This run uses the IHP SG13G2 PDK with a modified .lib file. The gates' delay, capacitance and power values were changed, so the results differ from those of the original IHP SG13G2. The other PDK files (.lef, .gds, wire RC) are unchanged.

`config.mk`:
```
export PLATFORM = ihp-sg13g2
export DESIGN_NAME = cpu_writeback_arbiter_flat
export DESIGN_NICKNAME = d
export VERILOG_FILES = /design/src/rtl/cpu_writeback_arbiter_if.sv /design/src/rtl/cpu_writeback_arbiter.sv /design/src/flat_wrapper.sv
export SDC_FILE = /design/constraint.sdc
export NUM_CORES = 1
export LEC_CHECK = 0
export BUFFER_PORTS_ARGS = -buffer_cell sg13g2_buf_4
export CORE_MARGIN = 20
export CORE_UTILIZATION = 51
export DETAILED_ROUTE_END_ITERATION = 7
export LIB_FILES = /design/modified/sg13g2_stdcell_typ_1p20V_25C.lib
export PLACE_DENSITY = 0.88
export SETUP_SLACK_MARGIN = 0.4
export SKIP_LAST_GASP = 1
export SYNTH_ARGS = -nofsm -noshare
export SYNTH_HDL_FRONTEND = slang
export SYNTH_SLANG_ARGS = --single-unit
export TNS_END_PERCENT = 20
```
`constraint.sdc`:
```
create_clock -name clk -period 1.65 [get_ports clk]
set_clock_uncertainty 0.1 [all_clocks]
set_input_delay 0.2475 -clock clk [delete_from_list [all_inputs] [get_ports clk]]
set_output_delay 0.2475 -clock clk [all_outputs]
set_load 0.01 [all_outputs]
```
`src/rtl/cpu_writeback_arbiter_if.sv`:
```
// Write-back bus between the CPU datapath (producer side) and the arbiter
// that owns the register-file write port and the pending-load scoreboard.
interface cpu_writeback_arbiter_if #(
  parameter int DEPTH  = 2,
  parameter int DATA_W = 32
);
  localparam int CW = $clog2(DEPTH) + 1;

  logic              alu_valid;
  logic [4:0]        alu_rd;
  logic [DATA_W-1:0] alu_data;
  logic              ld_issue;
  logic [4:0]        ld_issue_rd;
  logic              ld_valid;
  logic              ld_ready;
  logic [4:0]        ld_rd;
  logic [DATA_W-1:0] ld_data;
  logic [4:0]        chk_a1;
  logic [4:0]        chk_a2;
  logic              busy1;
  logic              busy2;
  logic [4:0]        a3;
  logic [DATA_W-1:0] wd3;
  logic              we3;
  logic [CW-1:0]     ld_count;

  modport master (
    output alu_valid, alu_rd, alu_data, ld_issue, ld_issue_rd,
           ld_valid, ld_rd, ld_data, chk_a1, chk_a2,
    input  ld_ready, busy1, busy2, a3, wd3, we3, ld_count
  );

  modport slave (
    input  alu_valid, alu_rd, alu_data, ld_issue, ld_issue_rd,
           ld_valid, ld_rd, ld_data, chk_a1, chk_a2,
    output ld_ready, busy1, busy2, a3, wd3, we3, ld_count
  );
endinterface

```
`src/rtl/cpu_writeback_arbiter.sv`:
```
// Merges ALU results (fixed priority) and buffered load results into one
// registered register-file write per cycle; tracks loads awaiting write-back.
module cpu_writeback_arbiter #(
  parameter int DEPTH  = 2,
  parameter int DATA_W = 32
) (
  input logic                    clk,
  input logic                    rst_n,
  cpu_writeback_arbiter_if.slave bus
);
  localparam int PW = $clog2(DEPTH);
  localparam int CW = PW + 1;
  localparam logic [CW-1:0] FULL_CNT = CW'(DEPTH);

  logic [4:0]        fifo_rd   [DEPTH];
  logic [DATA_W-1:0] fifo_data [DEPTH];
  logic [PW-1:0]     head_p0;
  logic [PW-1:0]     tail_p0;
  logic [CW-1:0]     count_p0;
  logic              full;
  logic              empty;
  logic              push;
  logic              pop;

  logic [4:0]        a3_p1;
  logic [DATA_W-1:0] wd3_p1;
  logic              we3_p1;
  logic              src_ld_p1;
  logic [31:0]       pending_p1;
  logic [31:0]       pending_nxt;

  // Stage p0: load FIFO (push never bypasses to pop; occupancy is registered)
  assign full  = (count_p0 == FULL_CNT);
  assign empty = (count_p0 == '0);
  assign push  = bus.ld_valid && !full;
  assign pop   = !bus.alu_valid && !empty;

  always_ff @(posedge clk) begin
    if (push) begin
      fifo_rd[tail_p0]   <= bus.ld_rd;
      fifo_data[tail_p0] <= bus.ld_data;
    end
  end

  always_ff @(posedge clk or negedge rst_n) begin
    if (!rst_n) begin
      head_p0  <= '0;
      tail_p0  <= '0;
      count_p0 <= '0;
    end else begin
      if (push) tail_p0 <= tail_p0 + 1'b1;
      if (pop)  head_p0 <= head_p0 + 1'b1;
      case ({push, pop})
        2'b10:   count_p0 <= count_p0 + 1'b1;
        2'b01:   count_p0 <= count_p0 - 1'b1;
        default: count_p0 <= count_p0;
      endcase
    end
  end

  // Stage p1: registered write port; idle cycles keep a3/wd3 and drop we3
  always_ff @(posedge clk or negedge rst_n) begin
    if (!rst_n) begin
      a3_p1     <= '0;
      wd3_p1    <= '0;
      we3_p1    <= 1'b0;
      src_ld_p1 <= 1'b0;
    end else if (bus.alu_valid) begin
      a3_p1     <= bus.alu_rd;
      wd3_p1    <= bus.alu_data;
      we3_p1    <= (bus.alu_rd != 5'd0);
      src_ld_p1 <= 1'b0;
    end else if (pop) begin
      a3_p1     <= fifo_rd[head_p0];
      wd3_p1    <= fifo_data[head_p0];
      we3_p1    <= (fifo_rd[head_p0] != 5'd0);
      src_ld_p1 <= 1'b1;
    end else begin
      we3_p1    <= 1'b0;
    end
  end

  // Scoreboard clears on the commit edge of a load write; a same-edge issue wins.
  always_comb begin
    pending_nxt = pending_p1;
    if (we3_p1 && src_ld_p1) pending_nxt[a3_p1] = 1'b0;
    if (bus.ld_issue && (bus.ld_issue_rd != 5'd0)) pending_nxt[bus.ld_issue_rd] = 1'b1;
    pending_nxt[0] = 1'b0;
  end

  always_ff @(posedge clk or negedge rst_n) begin
    if (!rst_n) pending_p1 <= '0;
    else        pending_p1 <= pending_nxt;
  end

  assign bus.ld_ready = !full;
  assign bus.ld_count = count_p0;
  assign bus.a3       = a3_p1;
  assign bus.wd3      = wd3_p1;
  assign bus.we3      = we3_p1;
  assign bus.busy1    = (bus.chk_a1 != 5'd0) && pending_p1[bus.chk_a1];
  assign bus.busy2    = (bus.chk_a2 != 5'd0) && pending_p1[bus.chk_a2];
endmodule

```
`src/flat_wrapper.sv`:
```
// flat-port wrapper written by rule: the top's interface ports become plain ports
module cpu_writeback_arbiter_flat 
#(
  parameter int DEPTH  = 2,
  parameter int DATA_W = 32
)
  (clk, rst_n, bus_alu_valid, bus_alu_rd, bus_alu_data, bus_ld_issue, bus_ld_issue_rd, bus_ld_valid, bus_ld_rd, bus_ld_data, bus_chk_a1, bus_chk_a2, bus_ld_ready, bus_busy1, bus_busy2, bus_a3, bus_wd3, bus_we3, bus_ld_count);
  cpu_writeback_arbiter_if #(.DEPTH(DEPTH), .DATA_W(DATA_W)) bus_i ();
  input logic clk;
  input logic rst_n;
  input wire logic [$bits(bus_i.alu_valid)-1:0] bus_alu_valid;
  input wire logic [$bits(bus_i.alu_rd)-1:0] bus_alu_rd;
  input wire logic [$bits(bus_i.alu_data)-1:0] bus_alu_data;
  input wire logic [$bits(bus_i.ld_issue)-1:0] bus_ld_issue;
  input wire logic [$bits(bus_i.ld_issue_rd)-1:0] bus_ld_issue_rd;
  input wire logic [$bits(bus_i.ld_valid)-1:0] bus_ld_valid;
  input wire logic [$bits(bus_i.ld_rd)-1:0] bus_ld_rd;
  input wire logic [$bits(bus_i.ld_data)-1:0] bus_ld_data;
  input wire logic [$bits(bus_i.chk_a1)-1:0] bus_chk_a1;
  input wire logic [$bits(bus_i.chk_a2)-1:0] bus_chk_a2;
  output wire logic [$bits(bus_i.ld_ready)-1:0] bus_ld_ready;
  output wire logic [$bits(bus_i.busy1)-1:0] bus_busy1;
  output wire logic [$bits(bus_i.busy2)-1:0] bus_busy2;
  output wire logic [$bits(bus_i.a3)-1:0] bus_a3;
  output wire logic [$bits(bus_i.wd3)-1:0] bus_wd3;
  output wire logic [$bits(bus_i.we3)-1:0] bus_we3;
  output wire logic [$bits(bus_i.ld_count)-1:0] bus_ld_count;
  assign bus_i.alu_valid = bus_alu_valid;
  assign bus_i.alu_rd = bus_alu_rd;
  assign bus_i.alu_data = bus_alu_data;
  assign bus_i.ld_issue = bus_ld_issue;
  assign bus_i.ld_issue_rd = bus_ld_issue_rd;
  assign bus_i.ld_valid = bus_ld_valid;
  assign bus_i.ld_rd = bus_ld_rd;
  assign bus_i.ld_data = bus_ld_data;
  assign bus_i.chk_a1 = bus_chk_a1;
  assign bus_i.chk_a2 = bus_chk_a2;
  assign bus_ld_ready = bus_i.ld_ready;
  assign bus_busy1 = bus_i.busy1;
  assign bus_busy2 = bus_i.busy2;
  assign bus_a3 = bus_i.a3;
  assign bus_wd3 = bus_i.wd3;
  assign bus_we3 = bus_i.we3;
  assign bus_ld_count = bus_i.ld_count;
  cpu_writeback_arbiter #(.DEPTH(DEPTH), .DATA_W(DATA_W)) u_core (.clk(clk), .rst_n(rst_n), .bus(bus_i));
endmodule
```
`ihp-sg13g2_excerpts/config.mk`:
```
# From ihp-sg13g2/config.mk (excerpt)
# The design's config.mk overrides what is set with ?=.
export DONT_USE_CELLS += \
sg13g2_lgcp_1 \
sg13g2_sighold \
sg13g2_slgcp_1 \
sg13g2_dfrbp_2
export MIN_ROUTING_LAYER    ?= Metal2
export MAX_ROUTING_LAYER    ?= Metal5
```
`ihp-sg13g2_excerpts/tech.lef`:
```
# From ihp-sg13g2/lef/sg13g2_tech.lef (excerpt)
LAYER Metal2
  TYPE ROUTING ;
  DIRECTION VERTICAL ;
  PITCH 0.48 ;
  WIDTH 0.20 ;
END Metal2
LAYER Metal3
  TYPE ROUTING ;
  DIRECTION HORIZONTAL ;
  PITCH 0.42 ;
  WIDTH 0.20 ;
END Metal3
LAYER Metal4
  TYPE ROUTING ;
  DIRECTION VERTICAL ;
  PITCH 0.48 ;
  WIDTH 0.20 ;
END Metal4
LAYER Metal5
  TYPE ROUTING ;
  DIRECTION HORIZONTAL ;
  PITCH 0.42 ;
  WIDTH 0.20 ;
END Metal5
# From ihp-sg13g2/lef/sg13g2_stdcell.lef (excerpt)
SITE CoreSite
  CLASS CORE ;
  SIZE 0.48 BY 3.78 ;
END CoreSite
```
`ihp-sg13g2_excerpts/setRC.tcl`:
```
# From ihp-sg13g2/setRC.tcl (excerpt)
# Resistance in kohm and capacitance in pF, per um of wire. Final timing uses extracted values instead.
set_layer_rc -layer Metal2 -resistance 2.53519E-03 -capacitance 1.69121E-04
set_layer_rc -layer Metal3 -resistance 1.54329E-03 -capacitance 1.82832E-04
set_layer_rc -layer Metal4 -resistance 6.31424E-04 -capacitance 1.66454E-04
set_layer_rc -layer Metal5 -resistance 6.84051E-04 -capacitance 8.57431E-05
set_wire_rc -signal -resistance 2.07259E-03 -capacitance 1.73072E-04
set_wire_rc -clock -resistance 2.48603E-03 -capacitance 1.44812E-04
```
`ihp-sg13g2_excerpts/modified/cells.lib`:
```
/* modified .lib: these are not the original PDK's values */
/* Excerpt of the modified library that the flow read. It holds, for a selection of cell families,
   the type with the most total area after synthesis (run 1). Some cells of the worst setup path
   after layout (run 1) are included. Some of that path's arcs have their delay table, with only the
   index points near the path's slews and loads. Where several tables fit an arc's edges, the
   slowest sets its delay; tables that set no delay on this path are left out. Further tables are
   examples, with their first few index points only. Everything else is left out. */
/* /design/modified/sg13g2_stdcell_typ_1p20V_25C.lib (modified) */
library (sg13g2_stdcell_typ_1p20V_25C) {
  delay_model : table_lookup;
  capacitive_load_unit (1,pf);
  leakage_power_unit : "1pW";
  time_unit : "1ns";
  voltage_unit : "1V";
  nom_voltage : 1.2;
  power_lut_template (POWER_7x7ds1) {
    variable_1 : input_transition_time;
    variable_2 : total_output_net_capacitance;
  }
  lu_table_template (TIMING_DELAY_7x7ds1) {
    variable_1 : input_net_transition;
    variable_2 : total_output_net_capacitance;
  }
  power_lut_template (passive_POWER_7x1ds1) {
    variable_1 : input_transition_time;
  }
  cell (sg13g2_a21oi_1) {
    area : 9.072;
    cell_leakage_power : 153.399;
    pin (Y) {
      direction : "output";
      function : "!((A1*A2)+B1)";
    }
    pin (A1) {
      direction : "input";
      capacitance : 0.00337559;
    }
    pin (A2) {
      direction : "input";
      capacitance : 0.00341543;
    }
    pin (B1) {
      direction : "input";
      capacitance : 0.00322368;
    }
  }
  cell (sg13g2_a221oi_1) {
    area : 14.5152;
    pin (Y) {
      direction : "output";
      function : "!((A1*A2)+(B1*B2)+C1)";
      timing () {
        related_pin : "B1";
        timing_sense : negative_unate;
        timing_type : combinational;
        when : "(A1 * !A2 * B2 * !C1)";
        cell_rise (TIMING_DELAY_7x7ds1) {
          index_1 ("0.0186, 0.0966, 0.174");
          index_2 ("0.001, 0.0234");
          values ( \
            "0.161286, 0.500632", \
            "0.206357, 0.550856", \
            "0.23928, 0.59474" \
          );
        }
      }
    }
    pin (A1) {
      direction : "input";
      capacitance : 0.00332254;
    }
    pin (A2) {
      direction : "input";
      capacitance : 0.00336277;
    }
    pin (B1) {
      direction : "input";
      capacitance : 0.00327547;
    }
    pin (B2) {
      direction : "input";
      capacitance : 0.00338306;
    }
    pin (C1) {
      direction : "input";
      capacitance : 0.00319861;
    }
  }
  cell (sg13g2_and4_1) {
    area : 14.5152;
    cell_leakage_power : 297.742;
    pin (X) {
      direction : "output";
      function : "(A*B*C*D)";
      timing () {
        related_pin : "A";
        timing_sense : positive_unate;
        timing_type : combinational;
        cell_rise (TIMING_DELAY_7x7ds1) {
          index_1 ("0.0186, 0.0966");
          index_2 ("0.001, 0.0234, 0.039");
          values ( \
            "0.168399, 0.291042, 0.358483", \
            "0.212913, 0.336571, 0.403892" \
          );
        }
      }
    }
    pin (A) {
      direction : "input";
      capacitance : 0.00296221;
    }
    pin (B) {
      direction : "input";
      capacitance : 0.00311974;
    }
    pin (C) {
      direction : "input";
      capacitance : 0.00311399;
    }
    pin (D) {
      direction : "input";
      capacitance : 0.00312394;
    }
  }
  cell (sg13g2_buf_16) {
    area : 45.36;
    cell_leakage_power : 1731.74;
    pin (X) {
      direction : "output";
      function : "A";
    }
    pin (A) {
      direction : "input";
      capacitance : 0.0216534;
    }
  }
  cell (sg13g2_buf_4) {
    area : 14.5152;
    pin (X) {
      direction : "output";
      function : "A";
      timing () {
        related_pin : "A";
        timing_sense : positive_unate;
        timing_type : combinational;
        cell_fall (TIMING_DELAY_7x7ds1) {
          index_1 ("0.0186, 0.0966, 0.174");
          index_2 ("0.001, 0.0936");
          values ( \
            "0.107405, 0.217831", \
            "0.171734, 0.283895", \
            "0.214183, 0.329932" \
          );
        }
      }
    }
    pin (A) {
      direction : "input";
      capacitance : 0.00470173;
    }
  }
  cell (sg13g2_dfrbpq_1) {
    area : 48.9888;
    cell_leakage_power : 796.405;
    pin (Q) {
      direction : "output";
      function : "IQ";
    }
    pin (CLK) {
      direction : "input";
      capacitance : 0.00312974;
      internal_power () {
        rise_power (passive_POWER_7x1ds1) {
          index_1 ("0.0186, 0.0966");
          values ( \
            "0.0079537, 0.00767556" \
          );
        }
      }
    }
    pin (D) {
      direction : "input";
      capacitance : 0.00160417;
    }
    pin (RESET_B) {
      direction : "input";
      capacitance : 0.00574793;
    }
    ff (IQ,IQN) {
      clear : "RESET_B'";
      clocked_on : "CLK";
      next_state : "D";
    }
  }
  cell (sg13g2_dfrbpq_2) {
    area : 50.8032;
    pin (Q) {
      direction : "output";
      function : "IQ";
      timing () {
        related_pin : "CLK";
        timing_sense : non_unate;
        timing_type : rising_edge;
        cell_fall (TIMING_DELAY_7x7ds1) {
          index_1 ("0.0186, 0.0966");
          index_2 ("0.001, 0.0468");
          values ( \
            "0.185144, 0.254378", \
            "0.226854, 0.296008" \
          );
        }
      }
    }
    pin (CLK) {
      direction : "input";
      capacitance : 0.00314034;
    }
    pin (D) {
      direction : "input";
      capacitance : 0.00160831;
    }
    pin (RESET_B) {
      direction : "input";
      capacitance : 0.00579771;
    }
    ff (IQ,IQN) {
      clear : "RESET_B'";
      clocked_on : "CLK";
      next_state : "D";
    }
  }
  cell (sg13g2_inv_1) {
    area : 5.4432;
    cell_leakage_power : 92.6147;
    pin (Y) {
      direction : "output";
      function : "!(A)";
      timing () {
        related_pin : "A";
        timing_sense : negative_unate;
        timing_type : combinational;
        cell_rise (TIMING_DELAY_7x7ds1) {
          index_1 ("0.0186, 0.0966, 0.174");
          index_2 ("0.001, 0.0234");
          values ( \
            "0.020976, 0.0865948", \
            "0.0406301, 0.129927", \
            "0.0504485, 0.164251" \
          );
        }
      }
    }
    pin (A) {
      direction : "input";
      capacitance : 0.00306817;
    }
  }
  cell (sg13g2_mux2_1) {
    area : 18.144;
    cell_leakage_power : 300.534;
    pin (X) {
      direction : "output";
      function : "(!S*A0)+(S*A1)";
      timing () {
        related_pin : "A1";
        timing_sense : positive_unate;
        timing_type : combinational;
        cell_fall (TIMING_DELAY_7x7ds1) {
          index_1 ("0.0186, 0.0966");
          index_2 ("0.001, 0.0234, 0.039");
          values ( \
            "0.164889, 0.292006, 0.355785", \
            "0.218748, 0.347543, 0.411653" \
          );
        }
      }
      internal_power () {
        related_pin : "S";
        rise_power (POWER_7x7ds1) {
          index_1 ("0.0186, 0.0966");
          index_2 ("0.001, 0.0234, 0.039");
          values ( \
            "0.00789679, 0.00822791, 0.00825184", \
            "0.00781732, 0.00813166, 0.00818246" \
          );
        }
      }
    }
    pin (A0) {
      direction : "input";
      capacitance : 0.0035313;
    }
    pin (A1) {
      direction : "input";
      capacitance : 0.00366345;
    }
    pin (S) {
      direction : "input";
      capacitance : 0.00641389;
    }
  }
  cell (sg13g2_nand2_1) {
    area : 7.2576;
    cell_leakage_power : 174.678;
    pin (Y) {
      direction : "output";
      function : "!(A*B)";
      timing () {
        related_pin : "A";
        timing_sense : negative_unate;
        timing_type : combinational;
        cell_rise (TIMING_DELAY_7x7ds1) {
          index_1 ("0.0186, 0.0966, 0.174");
          index_2 ("0.001, 0.0234, 0.039");
          values ( \
            "0.036576, 0.139845, 0.209455", \
            "0.070366, 0.208516, 0.280609", \
            "0.0872287, 0.262926, 0.343629" \
          );
        }
      }
    }
    pin (A) {
      direction : "input";
      capacitance : 0.00294365;
    }
    pin (B) {
      direction : "input";
      capacitance : 0.00303768;
    }
  }
  cell (sg13g2_nor2b_1) {
    area : 9.072;
    cell_leakage_power : 265.726;
    pin (Y) {
      direction : "output";
      function : "!(A+!B_N)";
    }
    pin (A) {
      direction : "input";
      capacitance : 0.00318659;
    }
    pin (B_N) {
      direction : "input";
      capacitance : 0.00246986;
    }
  }
  cell (sg13g2_nor4_1) {
    area : 10.8864;
    pin (Y) {
      direction : "output";
      function : "!(A+B+C+D)";
      timing () {
        related_pin : "D";
        timing_sense : negative_unate;
        timing_type : combinational;
        cell_fall (TIMING_DELAY_7x7ds1) {
          index_1 ("0.0966, 0.174, 0.3294, 0.6408");
          index_2 ("0.001, 0.0234");
          values ( \
            "0.0526771, 0.127239", \
            "0.0666876, 0.163536", \
            "0.0841275, 0.217998", \
            "0.105284, 0.296947" \
          );
        }
      }
    }
    pin (A) {
      direction : "input";
      capacitance : 0.00325556;
    }
    pin (B) {
      direction : "input";
      capacitance : 0.00327327;
    }
    pin (C) {
      direction : "input";
      capacitance : 0.00323984;
    }
    pin (D) {
      direction : "input";
      capacitance : 0.00308752;
    }
  }
  cell (sg13g2_o21ai_1) {
    area : 9.072;
    cell_leakage_power : 158.3;
    pin (Y) {
      direction : "output";
      function : "!((A1+A2)*B1)";
      timing () {
        related_pin : "A1";
        timing_sense : negative_unate;
        timing_type : combinational;
        cell_rise (TIMING_DELAY_7x7ds1) {
          index_1 ("0.0186, 0.0966");
          index_2 ("0.001, 0.0234");
          values ( \
            "0.0802098, 0.268352", \
            "0.114418, 0.307238" \
          );
        }
      }
      internal_power () {
        related_pin : "B1";
        rise_power (POWER_7x7ds1) {
          index_1 ("0.0186, 0.0966");
          index_2 ("0.001, 0.0234");
          values ( \
            "0.00195054, 0.00254204", \
            "0.0017739, 0.00227019" \
          );
        }
      }
    }
    pin (A1) {
      direction : "input";
      capacitance : 0.00407958;
    }
    pin (A2) {
      direction : "input";
      capacitance : 0.00404213;
    }
    pin (B1) {
      direction : "input";
      capacitance : 0.00388365;
    }
  }
  cell (sg13g2_or4_1) {
    area : 14.5152;
    cell_leakage_power : 248.218;
    pin (X) {
      direction : "output";
      function : "(A+B+C+D)";
      timing () {
        related_pin : "B";
        timing_sense : positive_unate;
        timing_type : combinational;
        cell_fall (TIMING_DELAY_7x7ds1) {
          index_1 ("0.0186, 0.0966");
          index_2 ("0.001, 0.0234");
          values ( \
            "0.22303, 0.329957", \
            "0.255657, 0.362777" \
          );
        }
      }
    }
    pin (A) {
      direction : "input";
      capacitance : 0.0034936;
    }
    pin (B) {
      direction : "input";
      capacitance : 0.00337115;
    }
    pin (C) {
      direction : "input";
      capacitance : 0.00332693;
    }
    pin (D) {
      direction : "input";
      capacitance : 0.00321609;
    }
  }
  cell (sg13g2_tiehi) {
    area : 7.2576;
    cell_leakage_power : 138.197;
    pin (L_HI) {
      direction : "output";
      function : "1";
    }
  }
  cell (sg13g2_xnor2_1) {
    area : 14.5152;
    cell_leakage_power : 227.877;
    pin (Y) {
      direction : "output";
      function : "!(A^B)";
      timing () {
        related_pin : "A";
        timing_sense : non_unate;
        timing_type : combinational;
        cell_rise (TIMING_DELAY_7x7ds1) {
          index_1 ("0.0186, 0.0966, 0.174");
          index_2 ("0.001, 0.0234");
          values ( \
            "0.0598357, 0.205057", \
            "0.0901316, 0.240441", \
            "0.108952, 0.271004" \
          );
        }
      }
    }
    pin (A) {
      direction : "input";
      capacitance : 0.00635262;
    }
    pin (B) {
      direction : "input";
      capacitance : 0.00574979;
    }
  }
}
```
The following results are with the modified .lib, not the original.
-- After elaboration in Yosys (flattened, before gate mapping)
Memories as Yosys holds them, arrays and structs flattened.
Cells that the tools add are included.
- muxes and demuxes: 21
- reductions and logical operators: 19
- equal/unequal tests: 3
- $lt $le $gt $ge: 6
- bitwise operators: 3
- add/subtract/negate cells: 4
- operator list (cell ; number):
    2-to-1 mux 32 bit ; 4
    AND 32 bit ; 1
    inverter 32 bit ; 1
    OR 32 bit ; 1
    nonzero test 5 bit ; 5
    less-than comparator 5 x 6 -> 1 bit (second input constant) ; 4
    binary-select mux 1 bit (select 5 bit) ; 2
    demux 1 bit (select 5 bit) ; 2
    >= comparator 5 x 1 -> 1 bit (second input constant) ; 2
    2-to-1 mux 1 bit ; 10
    2-to-1 mux 5 bit ; 2
    logical AND 1 bit ; 8
    equality test 2 bit (second input constant) ; 2
    case mux 2 bit (2 select lines) ; 1
    nonzero test 2 bit ; 2
    logical NOT 1 bit ; 3
    adder 1 bit (second input constant) ; 2
    adder 2 x 1 -> 2 bit (second input constant) ; 1
    equality test 2 x 1 -> 1 bit (second input constant) ; 1
    logical NOT 2 bit ; 1
    subtractor 2 x 1 -> 2 bit (second input constant) ; 1
- word-level logic and storage cells: 66
- output and inout bits: 43
- input bits: 94
- memories: 2
- RAM bits: 74
- register bits: 74
- memories (memory ; depth ; bits a word ; rd ports ; clocked after memory_dff ; wr ports ; RTL line ; text):
    u_core.fifo_data ; 2 ; 32 ; 1 ; 0 ; 1 ; cpu_writeback_arbiter.sv:16 ; logic [DATA_W-1:0] fifo_data [DEPTH];
    u_core.fifo_rd ; 2 ; 5 ; 1 ; 0 ; 1 ; cpu_writeback_arbiter.sv:15 ; logic [4:0] fifo_rd [DEPTH];

-- Logic depth before layout (Yosys ltp)
Gate-level depths: netlist (run 1).
- depth after elaboration: 9
- depth in mapped cells: 6
- mapped depth without buffers: 4

-- Worst setup path after synthesis (run 1)
Ideal clock, no wire load.
- path type: input port to output port
- start: in bus_chk_a1[0]
- end: out bus_busy1
- buffers on the path: 2
- slack: -0.063 ns
- arrival time: 1.366 ns
- stages on the path: 6
- required time: 1.302 ns
- path through: buf_4 -> buf_4 -> mux2_1 -> o21ai_1 -> nor4_1 -> or4_1
- longest elaborated chain between the ends: 3
- elaborated cells between the ends (all ways): 4
- classes of those cells: mux (2); reduce/logical (2)
- RTL lines (item ; RTL line ; text):
    start, declared ; flat_wrapper.sv:19 ; input wire logic [$bits(bus_i.chk_a1)-1:0] bus_chk_a1;
    binary-select mux 1 bit (select 5 bit) ; cpu_writeback_arbiter.sv:101 ; assign bus.busy1 = (bus.chk_a1 != 5'd0) && pending_p1[bus.chk_a1];
    2-to-1 mux 1 bit (not written as such) ; cpu_writeback_arbiter.sv:101 ;
    logical AND 1 bit (*) ; cpu_writeback_arbiter.sv:101 ;
    end, declared ; flat_wrapper.sv:22 ; output wire logic [$bits(bus_i.busy1)-1:0] bus_busy1;
Every way passes the cells marked *; elsewhere a longest branch is shown, timed or not. The select of a mux whose other input is x is not followed.

-- Worst setup path in the final report (run 1)
- start: reg u_core.pending_p1[6]
- end: out bus_busy2
- longest elaborated chain between the ends: 3
- RTL lines (item ; RTL line ; text):
    start, declared ; cpu_writeback_arbiter.sv:29 ; logic [31:0] pending_p1;
    start signal, assigned ; cpu_writeback_arbiter.sv:93 ; else pending_p1 <= pending_nxt;
    binary-select mux 1 bit (select 5 bit) ; cpu_writeback_arbiter.sv:102 ; assign bus.busy2 = (bus.chk_a2 != 5'd0) && pending_p1[bus.chk_a2];
    2-to-1 mux 1 bit (not written as such) ; cpu_writeback_arbiter.sv:102 ;
    logical AND 1 bit ; cpu_writeback_arbiter.sv:102 ;
    end, declared ; flat_wrapper.sv:23 ; output wire logic [$bits(bus_i.busy2)-1:0] bus_busy2;
Every way passes these cells. The select of a mux whose other input is x is not followed.

-- Use of the excerpt's cells after synthesis (run 1)
- cells by type (cell ; number ; total area (µm²)):
    dfrbpq_1 ; 148 ; 7250.3
    mux2_1 ; 122 ; 2213.6
    o21ai_1 ; 102 ; 925.3
    nor2b_1 ; 47 ; 426.4
    nand2_1 ; 52 ; 377.4
    a21oi_1 ; 35 ; 317.5
    buf_16 ; 6 ; 272.2
    buf_4 ; 8 ; 116.1
    nor4_1 ; 6 ; 65.3
    and4_1 ; 4 ; 58.1
    or4_1 ; 3 ; 43.5
    a221oi_1 ; 2 ; 29.0
    inv_1 ; 5 ; 27.2
    xnor2_1 ; 1 ; 14.5
    tiehi ; 1 ; 7.3
    types not in the excerpt (18) ; 102 ; 1228.2
    all cells ; 644 ; 13372.0

-- Slew, load and delay along the final worst setup path (run 1)
Loads are pin plus wire capacitance. Wire resistance can move a delay away from a plain table lookup.
- path type: flip-flop to output port
- launch clock arrival: 0.7846 ns
- arc by arc (cell ; arc ; edge in and out ; input wire delay (ns) ; input slew (ns) ; output load (pF) ; cell delay (ns)):
    dfrbpq_2 ; CLK -> Q ; rise -> fall ; 0.0000 ; 0.0497 ; 0.0216 ; 0.2327
    mux2_1 ; A1 -> X ; fall -> fall ; 0.0002 ; 0.0506 ; 0.0068 ; 0.2203
    a221oi_1 ; B1 -> Y ; fall -> rise ; 0.0001 ; 0.0765 ; 0.0074 ; 0.2928
    nor4_1 ; D -> Y ; rise -> fall ; 0.0001 ; 0.2663 ; 0.0046 ; 0.0963
    or4_1 ; B -> X ; fall -> fall ; 0.0000 ; 0.0694 ; 0.0053 ; 0.2649
    buf_4 ; A -> X ; fall -> fall ; 0.0000 ; 0.0592 ; 0.0138 ; 0.1562
- arrival time: 2.0486 ns
- required time: 1.3025 ns
- slack: -0.7461 ns

The following results are with the modified .lib, not the original.
==> impl_metrics.ini, run 1 <==
[outcome]
run_status = finished, violations left
failing_checks = max-fanout violations, negative setup slack

[finish]
layout.cells.most_common = sg13g2_dfrbpq_1
post-route-util_pct = 78.5
syn_to_final_growth_pct = 50.8
nFillCells = 759
antenna_cells_inserted = 0
mostFrequentLayoutCells = 138 x sg13g2_dfrbpq_1, 132 x sg13g2_buf_4, 122 x sg13g2_mux2_1
fin_nets = 1158
drive_gt1_share_pct = 28.3
fin_cells = 1074

[sta]
finalSetupViolations = 130
fanout_violations = 1
number_of_slew_limit_violations_in_the_final_report = 0
finalWorstSetupSlack_ns = -0.746
final.period_utilization_pct = 145
relSlewSlack_pct = 78.7
fin_hold_ws_ns = 0.0242
final.min_clock_period_ns = 2.40
max_clock_freq_mhz = 417
final-hold-violation-count = 0
tightestPinTransition_ns = 0.533
rsz0062_at_grt = true

[floorplanning]
rows = 42
floorplan.initialDensity_pct = 52.1
floorplan.tapcells = 0
design.portCount = 137
fp.dieArea_mm2 = 0.0408
die_width_um = 202
core-area_mm2 = 0.0257
die_height_um = 202

[logic_synthesis]
synthesis.instances = 644
synth.yosys.seq_area_share_pct = 54.2
synthesis.yosys.warnings = 1
synthFlopType = sg13g2_dfrbpq_1
yosysUniqueCellTypes = 33
synthesis.area_per_instance_um2 = 20.8
synth.cell_area_mm2 = 0.0134
postSynthRegisterBits = 148

[routing]
route.vias.total = 7686
totalWireLength_um = 44300
detail_route.vias_per_cell = 7.16
drt-wirelength-per-cell_um = 41.3
dr.first_iter.drc_count = 940
drcViolationCount = 0
ant_nets = 0
detail_route.first_pass.iterations = 4

[critical_path]
crit-reg2reg-capture = u_core.fifo_data[1][11]
worst-setup-path-type = reg2out
critPathBufInv = 1
cp_slowest_cell = sg13g2_a221oi_1
slowest_delay_ns = 0.29
ff2ff_setup_slack_ns = -0.56
critPathArrivalTime_ns = 2.05
critPathTopFamily = simple AND/OR/NAND/NOR gates
crit-reg2reg-launch = u_core.bus.ld_count[0]
timing.critical_path.to = bus_busy2
cp-end-kind = primary output
worstPathCellList = mux2_1 -> a221oi_1 -> nor4_1 -> or4_1 -> buf_4
levels_on_crit_path = 5
worst-path-max-fanout = 3
r2r_cells = 6
worstPathRequired_ns = 1.30
timing.critical_path.from_type = register
launch_point_of_the_critical_path = u_core.pending_p1[6]

[clock_network]
clock_latency_ns = 0.79
cts_root_buffer = sg13g2_buf_8
cts_buffer_depth = 3
clk_pin_slew_ns = 0.05
htree_num_levels = 5
number_of_sinks_handled_by_clock_tree_synthesis = 148
tritoncts = built
clock_buffer_count_from_cts = 49
cts_hold_buffers = 87

[place]
place.port_buffers = 136
place.gp.congestion = 0.571
place_inst = 901
dp_hpwl_um = 21700

[global_routing]
total_congestion_overflow_after_global_routing = 0
via_count_of_the_first_global_routing_pass = 7004
antenna_found_initial = 0
grt_max_degree = 17
grt_first_pass_wirelength_um = 56500
grt_usage_pct = 12.4

[pwr]
total_switching_power_w = 0.00522
internal_cell_power_w = 0.0107
fin_total_pwr_w = 0.0159
share_of_total_power_in_the_clock_network_pct = 28.1
powerDensity_mw_per_mm2 = 789
leakage_nw = 1120
share_of_power_burned_in_registers_pct = 38.2
comb_power_share_pct = 33.8
switching_share_pct = 32.8
vdd_drop_max_mv = 9.34

[flow_run]
max-cap-violations = 0

[worst_hold_path]
hp-class = in2reg
-- cell families (layout without fill, tap and decap cells) --
group           after synthesis  count (layout)  share of synthesized area (%)
compound gates              143             143                           9.85
xor+xnor                      2               2                          0.217
buf+inv                      49             406                           5.40
flops                       148             148                           54.2
mux                         135             135                           19.3
other cells                   1              74                         0.0543
simple gates                166             166                           10.9
-- through the flow --
stage | TNS [ns] | setup WS, ns | area [um^2]
global placement | -2.00 | -0.201 | 16200
finish | -43.48 | -0.746 | 20200
detailed placement | -3.35 | -0.255 | 16200
floorplan | 0 | 0.0398 | 14000
global route | -49.82 | -0.848 | 20200
CTS | -11.85 | -0.780 | 19700
-- power by group through the flow --
stage               clock (W)  combinational, W  sequential, W
global route          0.00463           0.00562        0.00615
CTS                   0.00431           0.00447        0.00585
finish                0.00446           0.00537        0.00607
floorplan                   0           0.00270        0.00564
detailed placement          0           0.00399        0.00588
global placement            0           0.00385        0.00582
-- synth_stat cells, drive strengths merged (9+ instances only) --
cell type / instances / area share, %
a21oi: 35 / 2.4
buf: 44 / 5.2
dfrbpq: 148 / 54
mux2: 129 / 18
nand2: 52 / 2.8
nand2b: 13 / 0.92
nor2: 15 / 0.87
nor2b: 47 / 3.2
nor3: 9 / 0.61
o21ai: 102 / 6.9
-- flip-flops by register name, summed over array words and instances, names as in the netlist --
signal	flops
u_core.fifo_data	64
u_core.bus.wd3	32
u_core.pending_p1	31
u_core.fifo_rd	10
u_core.bus.a3	5
u_core.bus.ld_count	2
u_core.bus.we3	1
u_core.head_p0	1
u_core.src_ld_p1	1
u_core.tail_p0	1
-- per-layer routing --
| layer | up-vias | routed length [um] | global-route usage, % |
|---|---|---|---|
| Metal5 | - | 36 | 0 |
| Metal4 | 9 | 5920 | 1.59 |
| Metal3 | 692 | 16400 | 16.4 |
| Metal2 | 3785 | 22000 | 33.8 |
| Metal1 | 3200 | - | - |
-- layout make-up --
| type | count | area, um^2 | area share, % |
|---|---|---|---|
| inverter | 5 | 27.2 | 0.135 |
| clock buffer | 61 | 1610 | 8.00 |
| sequential | 148 | 7270 | 36.1 |
| multi-input combinational | 446 | 5450 | 27.0 |
| timing repair buffer | 340 | 5270 | 26.1 |
| tie | 74 | 537 | 2.66 |
-- repair_timing --
item,in CTS,in global routing
setup buffers,14,11
endpoints found under the setup margin,189,253
pin swaps,6,9
hold endpoints to repair,158,3
gates resized for setup,38,45
-- worst register-to-register path, stage delays in order, from the launching register on --
cell and delay, ns:
sg13g2_dfrbpq_2 0.26, sg13g2_nand2b_2 0.24, sg13g2_buf_1 0.21, sg13g2_nand3_1 0.35, sg13g2_buf_8 0.38, sg13g2_buf_16 0.23, sg13g2_mux2_1 0.28
-- worst min-delay path by stage --
stage / from / endpoint / slack, ns / cells past startpoint
after floorplan: u_core.tail_p0 / u_core.tail_p0 / 0.22 / 1
after global placement: u_core.tail_p0 / u_core.tail_p0 / 0.24 / 1
after detailed placement: u_core.tail_p0 / u_core.tail_p0 / 0.25 / 1
after CTS: bus_ld_valid / u_core.tail_p0 / -0.03 / 5
after global routing: bus_ld_issue_rd[0] / u_core.pending_p1[10] / 0.0004 / 3
final: bus_ld_issue_rd[0] / u_core.pending_p1[6] / 0.02 / 3
Power figures use the tool's default switching activity.
==> run 2: changes to the inputs <==
--- a/config.mk
+++ b/config.mk
@@ -16,4 +16,4 @@
 export SYNTH_ARGS = -nofsm -noshare
 export SYNTH_HDL_FRONTEND = slang
 export SYNTH_SLANG_ARGS = --single-unit
-export TNS_END_PERCENT = 20
+export TNS_END_PERCENT = 10
==> constraint.sdc (replaced) <==
create_clock -name clk -period 1.65 [get_ports clk]
set_clock_uncertainty 0.1 [all_clocks]
set_input_delay 0.165 -clock clk [delete_from_list [all_inputs] [get_ports clk]]
set_output_delay 0.165 -clock clk [all_outputs]
set_load 0.01 [all_outputs]
The following results are with the modified .lib, not the original.
==> run 2 against run 1 <==
  * Count of clock-buffer cells in the layout unchanged
  * Critical endpoint unchanged
  * Global-route usage decreased by 0.77 points
  * The flow still finishes with violations (max-fanout violations, negative setup slack)
  * Sequential share of layout area increased by 0.56 points
  * Register-to-register slack improved by 0.23 ns
  * Fmax increased by 4.6%
  * Via count decreased by 5.4%
  * Sequential power decreased by 0.8%
  * Worst hold slack improved by 0.039 ns
  * Final cell count decreased by 0.84%
  * Critical path depth unchanged
==> impl_metrics.ini, run 2 (synthesized netlist as in run 1, its figures left out) <==
[clock_network]
cts_buffer_depth = 3
cts_root_buffer = sg13g2_buf_8
clock_latency_ns = 0.79
htree_num_levels = 5
clock_buffer_count_from_cts = 49
clk_pin_slew_ns = 0.05
tritoncts = built
number_of_sinks_handled_by_clock_tree_synthesis = 148

[global_routing]
antenna_found_initial = 0
grt_max_degree = 17
total_congestion_overflow_after_global_routing = 0
grt_usage_pct = 11.6
grt_first_pass_wirelength_um = 53500
via_count_of_the_first_global_routing_pass = 6857

[finish]
antenna_cells_inserted = 0
drive_gt1_share_pct = 26.2
fin_nets = 1149
mostFrequentLayoutCells = 140 x sg13g2_dfrbpq_1, 138 x sg13g2_buf_4, 121 x sg13g2_mux2_1
largest_register = u_core.fifo_data
post-route-util_pct = 77.3
largest_reg_flops = 64
layout.cells.most_common = sg13g2_dfrbpq_1
syn_to_final_growth_pct = 48.4

[critical_path]
critPathTopFamily = simple AND/OR/NAND/NOR gates
cp_slowest_cell = sg13g2_a221oi_1
worst-setup-path-type = reg2out
worst-path-max-fanout = 3
cp-end-kind = primary output
ff2ff_setup_slack_ns = -0.33
slowest_delay_ns = 0.26
worstPathRequired_ns = 1.38
timing.critical_path.from_type = register
critPathBufInv = 1
worstPathCellList = mux2_1 -> a221oi_1 -> nor4_1 -> or4_1 -> buf_8
critPathArrivalTime_ns = 2.03

[sta]
final.min_clock_period_ns = 2.29
final.period_utilization_pct = 139
finalWorstSetupSlack_ns = -0.641
relSlewSlack_pct = 79.2
tightestPinTransition_ns = 0.520
fanout_violations = 1
finalSetupViolations = 116
rsz0062_at_grt = true
number_of_slew_limit_violations_in_the_final_report = 0
final-hold-violation-count = 0
max_clock_freq_mhz = 437

[outcome]
failing_checks = max-fanout violations, negative setup slack
run_status = finished, violations left

[routing]
drcViolationCount = 0
totalWireLength_um = 41000
detail_route.first_pass.iterations = 4
detail_route.vias_per_cell = 6.83
dr.first_iter.drc_count = 673
drt-wirelength-per-cell_um = 38.5
route.vias.total = 7270
ant_nets = 0

[pwr]
leakage_nw = 1140
vdd_drop_max_mv = 7.00
powerDensity_mw_per_mm2 = 776
fin_total_pwr_w = 0.0154

[worst_hold_path]
hp-class = in2reg

[place]
place.gp.congestion = 0.566
place.port_buffers = 136
dp_hpwl_um = 20800

[flow_run]
max-cap-violations = 0

[floorplanning]
rows = 42
die_height_um = 202
core-area_mm2 = 0.0257
floorplan.tapcells = 0
floorplan.initialDensity_pct = 52.1
die_width_um = 202
fp.dieArea_mm2 = 0.0408
design.portCount = 137
[run 2: changes by cell type in the layout (fill, tap and decap cells not counted), sizes merged]
cell	delta
dlygate4sd3	-2
buf	-7
[run 2: power breakdown]
group | switching (W) | internal [W]
Clock | 0.00155 | 0.00286
Sequential | 0.000975 | 0.00504
Combinational | 0.00241 | 0.00256
[run 2: per-stage QoR]
stage	worst slack, ns	std cells	hold slack (ns)	setup TNS (ns)	instance area (um^2)
global placement	-0.0633	897	0.241	-0.666	16200
global route	-0.747	1065	0.0573	-31.54	19800
CTS	-0.694	1050	0.0170	-6.38	19500
detailed placement	-0.108	897	0.241	-2.40	16200
floorplan	0.0398	717	0.173	0	13900
finish	-0.641	1065	0.0630	-24.61	19800
[run 2: tightest hold or removal path, stage by stage]
cell	delay, ns
sg13g2_buf_4	0.14
sg13g2_buf_8	0.19
sg13g2_buf_1	0.18
sg13g2_mux2_1	0.20
[run 2: layout make-up]
cell class | count | area (um^2)
timing repair buffer | 331 | 4980
tie | 74 | 537
inverter | 5 | 27.2
multi-input combinational | 446 | 5420
sequential | 148 | 7260
fill | 809 | 5840
clock buffer | 61 | 1610
[run 2: worst paths after layout]
kind | startpoint | endpoint | cells after the start
worst max-delay path | u_core.pending_p1[2] | bus_busy2 | 5
worst min-delay path | bus_alu_valid | u_core.bus.wd3[28] | 4
worst max register to register | u_core.bus.ld_count[0] | u_core.fifo_data[1][3] | 5
worst min register to register | u_core.pending_p1[22] | u_core.pending_p1[22] | 2
max in group asynchronous | rst_n | u_core.bus.wd3[2] | 3
min in group asynchronous | rst_n | u_core.bus.wd3[11] | 2
[run 2: routing by layer]
layer | track usage (%) | part of all wire [%] | wire length, um
Metal2 | 31.7 | 54 | 21900
Metal3 | 15.3 | 36 | 14800
Metal5 | 0 | 0.059 | 24
Metal4 | 1.55 | 10 | 4200
[run 2: repair_timing]
action                                  4_1_cts  5_1_grt
endpoints found under the setup margin      189      190
pin swaps                                     1       10
endpoints found under the hold margin       156        0
hold buffers                                 85        0
resized for setup                            24       37
setup buffers                                 7       15
==> run 3: changes to the inputs <==
--- a/config.mk
+++ b/config.mk
@@ -5,7 +5,7 @@
 export SDC_FILE = /design/constraint.sdc
 export NUM_CORES = 1
 export LEC_CHECK = 0
-export BUFFER_PORTS_ARGS = -buffer_cell sg13g2_buf_4
+export BUFFER_PORTS_ARGS = -buffer_cell sg13g2_buf_2
 export CORE_MARGIN = 20
 export CORE_UTILIZATION = 51
 export DETAILED_ROUTE_END_ITERATION = 7
The following results are with the modified .lib, not the original.
==> run 3 against run 2 <==
  * The run still ends with max-fanout violations, negative setup slack unresolved
  * Via count is 0.94% higher
  * Register-to-register slack better by 0.02 ns
  * Global-route usage up 0.34 points
  * Critical path depth unchanged
  * Fmax is 1.1% higher
  * Final cell count about the same
  * Count of clock-buffer cells in the layout unchanged
  * Sequential cell count is the same
  * Setup slack better by 0.024 ns
  * Die area is the same
  * Sequential share of layout area increased by 1.4 points
  * Critical endpoint unchanged
==> impl_metrics.ini, run 3 (synthesized netlist as in run 1, its figures left out) <==
[place]
place.port_buffers = 136
place.gp.congestion = 0.579
dp_hpwl_um = 21000

[critical_path]
ff2ff_setup_slack_ns = -0.31
worstPathCellList = mux2_1 -> a221oi_1 -> nor4_1 -> or4_1 -> buf_2
slowest_delay_ns = 0.27
launch_point_of_the_critical_path = u_core.pending_p1[6]
worst-path-max-fanout = 3
cp-end-kind = primary output
cp_slowest_cell = sg13g2_a221oi_1
critPathTopFamily = simple AND/OR/NAND/NOR gates
critPathBufInv = 1
crit-reg2reg-capture = u_core.fifo_data[0][21]
timing.critical_path.to = bus_busy2
worstPathRequired_ns = 1.38
crit-reg2reg-launch = u_core.bus.ld_count[0]
timing.critical_path.from_type = register
worst-setup-path-type = reg2out
r2r_cells = 5
critPathArrivalTime_ns = 2.00
levels_on_crit_path = 5

[floorplanning]
core-area_mm2 = 0.0257
rows = 42
die_height_um = 202
floorplan.tapcells = 0
die_width_um = 202
design.portCount = 137
floorplan.initialDensity_pct = 52.1
fp.dieArea_mm2 = 0.0408

[sta]
rsz0062_at_grt = true
tightestPinTransition_ns = 0.531
final.period_utilization_pct = 137
final-hold-violation-count = 0
relSlewSlack_pct = 78.8
fin_hold_ws_ns = 0.109
finalWorstSetupSlack_ns = -0.617
final.min_clock_period_ns = 2.27
number_of_slew_limit_violations_in_the_final_report = 0
finalSetupViolations = 116
fanout_violations = 1
max_clock_freq_mhz = 441

[routing]
detail_route.first_pass.iterations = 4
ant_nets = 0
route.vias.total = 7338
dr.first_iter.drc_count = 800
totalWireLength_um = 39800
drt-wirelength-per-cell_um = 37.4
drcViolationCount = 0
detail_route.vias_per_cell = 6.90

[clock_network]
clk_pin_slew_ns = 0.05
tritoncts = built
cts_root_buffer = sg13g2_buf_8
number_of_sinks_handled_by_clock_tree_synthesis = 148
htree_num_levels = 5
cts_buffer_depth = 3
clock_latency_ns = 0.79
clock_buffer_count_from_cts = 49

[worst_hold_path]
hp-class = in2reg

[finish]
nFillCells = 888
antenna_cells_inserted = 0
largest_register = u_core.fifo_data
drive_gt1_share_pct = 26.8
layout.cells.most_common = sg13g2_buf_2
fin_nets = 1148
largest_reg_flops = 64
syn_to_final_growth_pct = 42.9
mostFrequentLayoutCells = 164 x sg13g2_buf_2, 140 x sg13g2_dfrbpq_1, 122 x sg13g2_mux2_1

[pwr]
fin_total_pwr_w = 0.0151
comb_power_share_pct = 30.9
powerDensity_mw_per_mm2 = 790
share_of_total_power_in_the_clock_network_pct = 29.2
share_of_power_burned_in_registers_pct = 39.9
switching_share_pct = 32.2
leakage_nw = 1220
total_switching_power_w = 0.00487
internal_cell_power_w = 0.0102
vdd_drop_max_mv = 8.01

[global_routing]
total_congestion_overflow_after_global_routing = 0
grt_usage_pct = 12.0
grt_max_degree = 17
antenna_found_initial = 0
via_count_of_the_first_global_routing_pass = 6828
grt_first_pass_wirelength_um = 55000

[flow_run]
max-cap-violations = 0

[outcome]
run_status = finished, violations left
failing_checks = max-fanout violations, negative setup slack
==> run 3: cell types whose count changed in the layout (fill, tap and decap cells not counted), sizes merged <==
| cell | before | now |
|---|---|---|
| buf | 307 | 306 |
==> run 3: power by group through the flow <==
stage                     combinational (W)  sequential, W  clock (W)
after global routing                0.00490        0.00612    0.00458
after CTS                           0.00408        0.00586    0.00433
final                               0.00466        0.00603    0.00442
after detailed placement            0.00375        0.00587          0
after global placement              0.00363        0.00581          0
after floorplan                     0.00269        0.00564          0
==> run 3: repair_timing <==
| action | CTS | global route |
|---|---|---|
| pin swaps | 5 | 6 |
| gates resized for setup | 22 | 21 |
| setup endpoints to repair | 190 | 210 |
| gates cloned | 0 | 0 |
| hold buffers | 85 | 0 |
| setup buffers | 10 | 7 |
| endpoints found under the hold margin | 150 | 0 |
==> run 3: stage by stage <==
step / utilization, % / instance area, um^2 / setup TNS, ns / cells / worst slack [ns]
after floorplan: - / 13900 / 0 / 717 / 0.0398
after global placement: 60.8 / 15600 / -0.414 / 901 / -0.122
after detailed placement: 60.8 / 15600 / -2.35 / 901 / -0.169
after CTS: 73.4 / 18800 / -8.84 / 1057 / -0.646
after global routing: 74.4 / 19100 / -25.71 / 1064 / -0.722
final: 74.4 / 19100 / -20.36 / 1064 / -0.617
==> run 3: routing by layer <==
metal   vias up  track usage [%]  routed length, um  part of all wire [%]
Metal5        -                0                  4                 0.010
Metal2     3561             33.8              20800                    52
Metal1     3187                -                  -                     -
Metal3      586             15.0              14300                    36
Metal4        4             1.34               4700                    12
==> run 3: area by class of cell <==
type	instances	area, um^2	area share [%]
Sequential cell	148	7260	38.0
Timing Repair Buffer	330	4250	22.2
Clock buffer	61	1610	8.44
Multi-Input combinational cell	446	5420	28.4
Tie cell	74	537	2.81
Inverter	5	27.2	0.142
==> run 3: worst register-to-register path: stages (launching register included) <==
cell	delay, ns
sg13g2_dfrbpq_2	0.23
sg13g2_nand2b_2	0.20
sg13g2_nand2_2	0.14
sg13g2_nor2_2	0.32
sg13g2_buf_4	0.46
sg13g2_mux2_1	0.37
==> run 3: worst min path at each step <==
| stage | slack [ns] | start | endpoint | cells past startpoint |
|---|---|---|---|---|
| after global placement | 0.24 | u_core.tail_p0 | u_core.tail_p0 | 1 |
| after detailed placement | 0.24 | u_core.tail_p0 | u_core.tail_p0 | 1 |
| after CTS | -0.07 | bus_ld_valid | u_core.fifo_data[0][10] | 4 |
| after floorplan | 0.17 | rst_n | u_core.bus.a3[0] | 0 |
| after global routing | 0.08 | bus_alu_valid | u_core.bus.wd3[6] | 4 |
| final | 0.11 | bus_alu_valid | u_core.bus.wd3[6] | 4 |
